===== src/rtl/kgp_pkg.sv =====
// ---------------------------------------------------------------------------
// kgp_pkg
// Shared definitions for the KGP-RISC memory-side blocks (instruction memory,
// data memory, decoder): default bus widths, the NOP encoding that fills an
// unloaded memory, the response-register state type and a small fault helper.
// ---------------------------------------------------------------------------
package kgp_pkg;

  localparam int          KGP_DATA_W   = 32;
  localparam int          KGP_ADDR_W   = 32;
  localparam logic [31:0] KGP_NOP_WORD = 32'h0022_0000;

  // Occupancy of the one-entry response register.
  typedef enum logic {
    RSP_EMPTY = 1'b0,
    RSP_FULL  = 1'b1
  } rsp_state_e;

  // An access is refused when it is misaligned or points past the last word.
  function automatic logic addrFault(input logic misaligned, input logic outOfRange);
    return misaligned | outOfRange;
  endfunction

endpackage


===== src/rtl/imem_addr_decode.sv =====
// ---------------------------------------------------------------------------
// imem_addr_decode
// Combinational address decoder shared by the fetch and load paths of the
// instruction memory. Turns a byte or word address into a word index and
// flags misaligned and out-of-range accesses.
// Ports:
//   addr_i        in   ADDR_W  address to decode
//   idx_o         out  IDX_W   word index into the memory array
//   misaligned_o  out  1       byte address not on a word boundary
//   outOfRange_o  out  1       word number is DEPTH or above
// ---------------------------------------------------------------------------
module imem_addr_decode #(
  parameter int ADDR_W    = 32,
  parameter int DEPTH     = 32,
  parameter int BYTE_ADDR = 1,
  parameter int IDX_W     = $clog2(DEPTH)
) (
  input  logic [ADDR_W-1:0] addr_i,
  output logic [IDX_W-1:0]  idx_o,
  output logic              misaligned_o,
  output logic              outOfRange_o
);

  logic [ADDR_W-1:0] wordNum;

  // The word number keeps every upper address bit, so an address that would
  // alias back into the array after truncation is still caught as out of range.
  generate
    if (BYTE_ADDR != 0) begin : gByteAddr
      assign wordNum      = {2'b00, addr_i[ADDR_W-1:2]};
      assign misaligned_o = |addr_i[1:0];
    end else begin : gWordAddr
      assign wordNum      = addr_i;
      assign misaligned_o = 1'b0;
    end
  endgenerate

  assign idx_o        = wordNum[IDX_W-1:0];
  assign outOfRange_o = (wordNum >= ADDR_W'(DEPTH));

endmodule


===== src/rtl/imem_fetch_port.sv =====
// ---------------------------------------------------------------------------
// imem_fetch_port
// Instruction memory for the KGP-RISC fetch stage. A valid/ready request port
// feeds a one-entry registered response toward decode, so back-pressure stalls
// fetch without losing a word. A separate load port writes the program after
// reset; bad load addresses raise a sticky error flag.
// Ports:
//   clka       in   1       clock
//   rsta_n     in   1       asynchronous active-low reset
//   req_valid  in   1       fetch request valid
//   req_ready  out  1       fetch request can be accepted this cycle
//   req_addr   in   ADDR_W  fetch address
//   rsp_valid  out  1       response word valid
//   rsp_ready  in   1       decode takes the response this cycle
//   rsp_data   out  DATA_W  fetched instruction (NOP_WORD on a fault)
//   rsp_fault  out  1       fetch was misaligned or out of range
//   flush      in   1       drop the pending response (branch redirect)
//   ld_we      in   1       program-load write strobe
//   ld_addr    in   ADDR_W  program-load address
//   ld_data    in   DATA_W  program-load data
//   ld_err     out  1       sticky: a load hit a misaligned/out-of-range address
// ---------------------------------------------------------------------------
module imem_fetch_port
  import kgp_pkg::*;
#(
  parameter int                DATA_W    = KGP_DATA_W,
  parameter int                DEPTH     = 32,
  parameter int                ADDR_W    = KGP_ADDR_W,
  parameter int                BYTE_ADDR = 1,
  parameter logic [DATA_W-1:0] NOP_WORD  = DATA_W'(KGP_NOP_WORD)
) (
  input  logic              clka,
  input  logic              rsta_n,
  input  logic              req_valid,
  output logic              req_ready,
  input  logic [ADDR_W-1:0] req_addr,
  output logic              rsp_valid,
  input  logic              rsp_ready,
  output logic [DATA_W-1:0] rsp_data,
  output logic              rsp_fault,
  input  logic              flush,
  input  logic              ld_we,
  input  logic [ADDR_W-1:0] ld_addr,
  input  logic [DATA_W-1:0] ld_data,
  output logic              ld_err
);

  localparam int IDX_W = $clog2(DEPTH);

  // Storage is never reset; the declaration fill gives every word the NOP
  // encoding at time 0 so an unloaded program executes harmlessly.
  logic [DATA_W-1:0] mem [DEPTH] = '{default: NOP_WORD};

  rsp_state_e        state_q, state_d;
  logic [DATA_W-1:0] rspData_q;
  logic              rspFault_q;
  logic              ldErr_q;

  logic [IDX_W-1:0]  fetchIdx, loadIdx;
  logic              fetchMis, fetchOor, loadMis, loadOor;
  logic              fetchFault, loadFault;
  logic              accept, consume;

  imem_addr_decode #(
    .ADDR_W    (ADDR_W),
    .DEPTH     (DEPTH),
    .BYTE_ADDR (BYTE_ADDR),
    .IDX_W     (IDX_W)
  ) uFetchDecode (
    .addr_i       (req_addr),
    .idx_o        (fetchIdx),
    .misaligned_o (fetchMis),
    .outOfRange_o (fetchOor)
  );

  imem_addr_decode #(
    .ADDR_W    (ADDR_W),
    .DEPTH     (DEPTH),
    .BYTE_ADDR (BYTE_ADDR),
    .IDX_W     (IDX_W)
  ) uLoadDecode (
    .addr_i       (ld_addr),
    .idx_o        (loadIdx),
    .misaligned_o (loadMis),
    .outOfRange_o (loadOor)
  );

  assign fetchFault = addrFault(fetchMis, fetchOor);
  assign loadFault  = addrFault(loadMis, loadOor);
  assign accept     = req_valid && req_ready;
  assign consume    = rsp_valid && rsp_ready;

  // Response occupancy register.
  always_ff @(posedge clka or negedge rsta_n) begin
    if (!rsta_n) begin
      state_q <= RSP_EMPTY;
    end else begin
      state_q <= state_d;
    end
  end

  // Next state: flush wins over everything; a full register only stays full
  // when it is refilled in the same cycle it is consumed.
  always_comb begin
    state_d = state_q;
    case (state_q)
      RSP_EMPTY: begin
        if (accept) begin
          state_d = RSP_FULL;
        end
      end
      RSP_FULL: begin
        if (flush) begin
          state_d = RSP_EMPTY;
        end else if (consume && !accept) begin
          state_d = RSP_EMPTY;
        end
      end
      default: state_d = RSP_EMPTY;
    endcase
  end

  // Handshake outputs. A load or flush cycle blocks acceptance, which is what
  // keeps loads and fetches from ever sharing a cycle.
  always_comb begin
    rsp_valid = (state_q == RSP_FULL);
    req_ready = (!rsp_valid || rsp_ready) && !ld_we && !flush;
  end

  // Response word and fault flag. The memory read happens here, so the array
  // read is synchronous and the word is held while decode stalls.
  always_ff @(posedge clka or negedge rsta_n) begin
    if (!rsta_n) begin
      rspData_q  <= '0;
      rspFault_q <= 1'b0;
    end else if (accept) begin
      rspFault_q <= fetchFault;
      rspData_q  <= fetchFault ? NOP_WORD : mem[fetchIdx];
    end
  end

  // Program load; a bad address leaves the array untouched.
  always_ff @(posedge clka) begin
    if (ld_we && !loadFault) begin
      mem[loadIdx] <= ld_data;
    end
  end

  // Sticky load error, cleared only by reset.
  always_ff @(posedge clka or negedge rsta_n) begin
    if (!rsta_n) begin
      ldErr_q <= 1'b0;
    end else if (ld_we && loadFault) begin
      ldErr_q <= 1'b1;
    end
  end

  assign rsp_data  = rspData_q;
  assign rsp_fault = rspFault_q;
  assign ld_err    = ldErr_q;

endmodule

===== config.mk =====
export PLATFORM = ihp-sg13g2
export DESIGN_NAME = imem_fetch_port
export DESIGN_NICKNAME = d
export VERILOG_FILES = /design/src/rtl/kgp_pkg.sv /design/src/rtl/imem_addr_decode.sv /design/src/rtl/imem_fetch_port.sv
export SDC_FILE = /design/constraint.sdc
export NUM_CORES = 1
export LEC_CHECK = 0
export BUFFER_PORTS_ARGS = -buffer_cell sg13g2_buf_2
export CORE_ASPECT_RATIO = 2
export CORE_MARGIN = 22
export CORE_UTILIZATION = 55
export DETAILED_ROUTE_END_ITERATION = 6
export PLACE_DENSITY = 0.83
export REMOVE_ABC_BUFFERS = 1
export SYNTH_ARGS = -nofsm -noshare
export SYNTH_HDL_FRONTEND = slang
export SYNTH_SLANG_ARGS = --single-unit
export TNS_END_PERCENT = 5

===== constraint.sdc =====
create_clock -name clka -period 1.6 [get_ports clka]
set_input_delay 0.32 -clock clka [delete_from_list [all_inputs] [get_ports clka]]
set_output_delay 0.32 -clock clka [all_outputs]
set_load 0.03 [all_outputs]

# --- Word-level counts from Yosys, hierarchy flattened ---
# Memories as Yosys holds them, arrays and structs flattened.
# Cells that the tools add are included.
word_totals:
  register_bits: 35
  mem_bits_rw: 1024
  inputBits: 102
  elab_cells: 32
  memories: 1
classes:
  order_cmp: 2
  n_mux: 7
  bitwise_logic: 3
  reduce_logical: 15
memory_table:
  columns: ["name", "depth", "width", "rd", "rd_ports_with_merged_regs", "write_ports", "line_no", "rtl"]
  rows:
  - ["mem", 32, 32, 1, 0, 1, "imem_fetch_port.sv:52", "logic [DATA_W-1:0] mem [DEPTH] = '{default: NOP_WORD};"]
ops:
  columns: ["operator", "count"]
  rows:
  - ["greater-or-equal comparator 30 x 6 -> 1 bit, second input constant", 2]
  - ["2-to-1 mux 32 bit", 1]
  - ["logical AND 1 bit", 7]
  - ["zero test 1 bit", 5]
  - ["2-to-1 mux 1 bit", 5]
  - ["OR reduction 2 bit", 2]
  - ["OR 1 bit", 2]
  - ["case mux 1 bit (2 select lines)", 1]
  - ["logical OR 1 bit", 1]
  - ["inverter 1 bit", 1]

# --- Depth between registers and ports, before layout ---
logic_depth:
  depth_word: 10
  ltp_mapped: 9
  ltp_nobuf: 5

# --- Modules after synthesis ---
# Synthesis repeated with hierarchy kept, for this count alone.
hier_totals:
  cells_unflattened: 3154
  area_unflattened_um2: 94581.4
by_module_without_submodules:
  columns: ["mod", "n_inst", "cells_per_inst", "area_per_inst_um2", "seq_area_each_um2"]
  rows:
  - ["imem_fetch_port", 1, 3124, 94233.1, 51879.1]
  - ["imem_addr_decode", 2, 15, 174.2, 0.0]

# --- Worst setup path before layout ---
# No wires, ideal clock.
synth_path:
  path_type: "input -> register"
  start: "in ld_addr[11]"
  end: "mem mem[12][10] in the netlist's numbering"
  setup_ns: 0.122
  arrival_ns: 1.419
  required_time_ns: 1.478
  setup_slack_ns: 0.058
  path_stages: 9
  path_buffers: 4
  cell_sequence: "nor4_2 nand4_1 buf_4 nor4_2 buf_4 and4_1 buf_8 buf_16 mux2_1"
synth_via:
  elab_chain_len: 6
synth_lines:
  columns: ["element", "line_no", "rtl"]
  rows:
  - ["start, declared", "imem_fetch_port.sv:43", "input logic [ADDR_W-1:0] ld_addr,"]
  - ["greater-or-equal comparator 30 x 6 -> 1 bit", "imem_addr_decode.sv:39", "assign outOfRange_o = (wordNum >= ADDR_W'(DEPTH));"]
  - ["OR 1 bit", "kgp_pkg.sv:21", "return misaligned | outOfRange;"]
  - ["zero test 1 bit", "imem_fetch_port.sv:144", "if (ld_we && !loadFault) begin"]
  - ["logical AND 1 bit", "imem_fetch_port.sv:144", null]
  - ["2-to-1 mux 1 bit", "imem_fetch_port.sv:144", null]
  - ["2-to-1 mux 1 bit (implied by the code)", "imem_fetch_port.sv:145", "mem[loadIdx] <= ld_data;"]
  - ["end, declared", "imem_fetch_port.sv:52", null]
# No other way between the ends.

# --- Worst setup path after layout ---
layout_path:
  start: "in ld_addr[15]"
  end: "mem mem[6][12] in the netlist's numbering"
# The elaborated chain is that of the path after synthesis.

==> impl_metrics.yaml <==
global_routing:
  antenna_found_initial: 0
  grt_overflow: 0
  grt_usage_pct: 12.23
  grt_pass1_wl_mm: 277.6
  grt_pass1_vias: 32210
  grt_max_degree: 17
synth:
  syn_avg_cell_area_um2: 28.47
  postSynthCellCount: 3166
  synth_area_leaders: "dfrbpq_1, mux2_1, mux4_1"
  syn_area_mm2: 0.09014
  synth-seq-cells: 1059
  seq_area_frac_synth_pct: 57.55
  yosysTopAreaCellShare_pct: 57.55
  synth.distinct_cells: 30
  yosysTopAreaCell: "dfrbpq_1"
  ys_warn_count: 1
clock_tree:
  clk_latency_ns: 0.42
  clk_pin_slew_worst_paths_ns: 0.03
  clock_sinks: 1059
  cts_tree: "done"
  cts_buffers: 182
  clk_path_buf_depth: 4
  h-tree-depth: 5
  clock-root-buffer: "buf_16"
timing:
  period_share_pct: 101.5
  drv_fanout: 1
  final-hold-violation-count: 0
  finalWorstSetupSlack_ns: -0.02333
  worst_slew_pin_slew_ns: 0.3471
  grt_setup_unrepaired: "yes"
  fin_crit_ns: 1.623
  slew_violations: 0
  fmax_mhz: 616.0
  hold_slack_ns: 0.1338
  setup_viol: 19
  relSlewSlack_pct: 86.16
  skew_ns: 0.02309
setup_path:
  cp_max_fo: 8
  critPathCaptureType: "flop"
  crit_type: "primary input to flop"
  worstPathArrival_ns: 1.90
  crit_required_ns: 1.88
  reg2reg_slack_ns: 0.21
  start_kind: "primary input"
die:
  io_pins: 138
  start_util_pct: 55.20
  die_h_um: 616.5
  die_w_um: 330.3
  die_area_mm2: 0.2036
  coreArea_mm2: 0.1633
  taps: 0
  num_rows: 151
power_and_ir_drop:
  power_uw: 63540
  power.ir.vdd_worst_uv: 11440
  powerDensity_mw_per_mm2: 565.4
  power_leakage_uw: 4.219
placed_design:
  place_congestion: 0.5017
  dp_hpwl_mm: 141.7
  port_buffers: 137
  placed_cells: 4556
final_layout:
  drive_gt1_share_pct: 15.06
  syn_to_final_growth_pct: 24.68
  diodes: 0
  final_util_pct: 68.83
  final_common_cell: "dfrbpq_1"
  mostFrequentLayoutCells: "dfrbpq_1, mux2_1, tiehi"
  fin_cells: 4749
  fin_nets: 4847
route:
  drc: 0
  drt_iter0_markers: 2186
  ant_nets: 0
  avgViaCountPerCell: 6.570
  wl_per_cell_um: 40.66
  routed_wl_mm: 193.1
  vias: 31200
  first_pass_iters: 5
flow_run:
  drv_cap: 0
min_path:
  hp-class: "primary input to flop"
status:
  status: "complete, but fails checks"
  violations: "fanout limit, setup timing"
[layout make-up]
| type | instances | area [um^2] |
|---|---|---|
| sequential | 1059 | 51880 |
| timing repair buffer | 744 | 11450 |
| inverter | 11 | 59.88 |
| tie | 1024 | 7432 |
| fill | 6277 | 50900 |
| clock buffer | 188 | 8528 |
| multi-input combinational | 1723 | 33030 |
[worst paths after layout]
path | start | end | depth (start not counted)
max | ld_addr[15] | mem[6][12] | 10
min | ld_data[17] | mem[15][17] | 2
max reg2reg | rsp_valid | rsp_data[24] | 8
min reg2reg | rsp_data[15] | rsp_data[15] | 2
max in group asynchronous | rsta_n | rsp_data[18] | 2
min in group asynchronous | rsta_n | rsp_data[7] | 1
[sequential cells by signal, indices dropped and copies added, names as in the netlist]
name,cells
rsp_data,32
ld_err,1
rsp_fault,1
mem,1024
rsp_valid,1
[metal layers]
layer   wire (um)  part of all wire (%)  GRT usage, %
Metal4       8655                   4.5        0.5172
Metal3      71040                    37         16.04
Metal2     113400                    59         34.18
Metal5          1               0.00052             0
[worst max-delay path, cell delays in order]
cell,delay (ns)
buf_2,0.06
nor4_2,0.15
nand4_1,0.29
buf_4,0.17
nor4_2,0.15
buf_8,0.12
nand4_1,0.18
buf_4,0.19
buf_8,0.12
mux2_1,0.14
[Yosys cell counts]
cell type  count
nor3_1         4
nand3b_1       3
a22oi_1       15
a221oi_1      10
inv_1         11
and3_1         1
nand3_1       42
or2_1         46
nand2b_1      22
tiehi          1
nor2b_1        8
nor4_1        13
nor2_1        38
or3_1          1
nand4_1       31
mux4_1       276
buf_2         63
o21ai_1       33
and4_1         3
a21oi_1        2
mux2_1      1029
nor2b_2        2
nand2_1      108
buf_16        12
and2_1        28
buf_1        166
buf_4         26
nor4_2         8
buf_8        105
dfrbpq_1    1059
[what timing repair did]
action	in CTS	in global routing
resized for setup	0	4
hold buffers	2	1
endpoints found under the hold margin	4	1
setup buffers	0	2
setup endpoints to repair	0	45
[kinds of logic after synthesis]
logic type | share of synthesized area, %
other | 0.008052
AO/OA/AOI/OAI | 0.6938
multiplexers | 32.38
flip-flops | 57.55
AND/OR/NAND/NOR | 3.557
buffers and inverters | 5.807
[stage by stage]
step | cell area (um^2) | setup TNS [ns] | setup slack [ns]
2_1_floorplan | 92390 | -570.15 | -1.423
4_1_cts | 112300 | 0 | 0.03244
3_5_place_dp | 103800 | -350.79 | -0.4409
6_report | 112400 | -0.1998 | -0.02333
5_1_grt | 112400 | -0.06867 | -0.01958
3_3_place_gp | 103800 | -325.69 | -0.4485
[report_power, final]
part / internal, uW / total (uW) / switching, uW
Clock: 17100 / 25400 / 8340
Combinational: 1060 / 2240 / 1180
Sequential: 35900 / 35900 / 0.996
Total: 54000 / 63500 / 9530
Power figures use the tool's default switching activity.
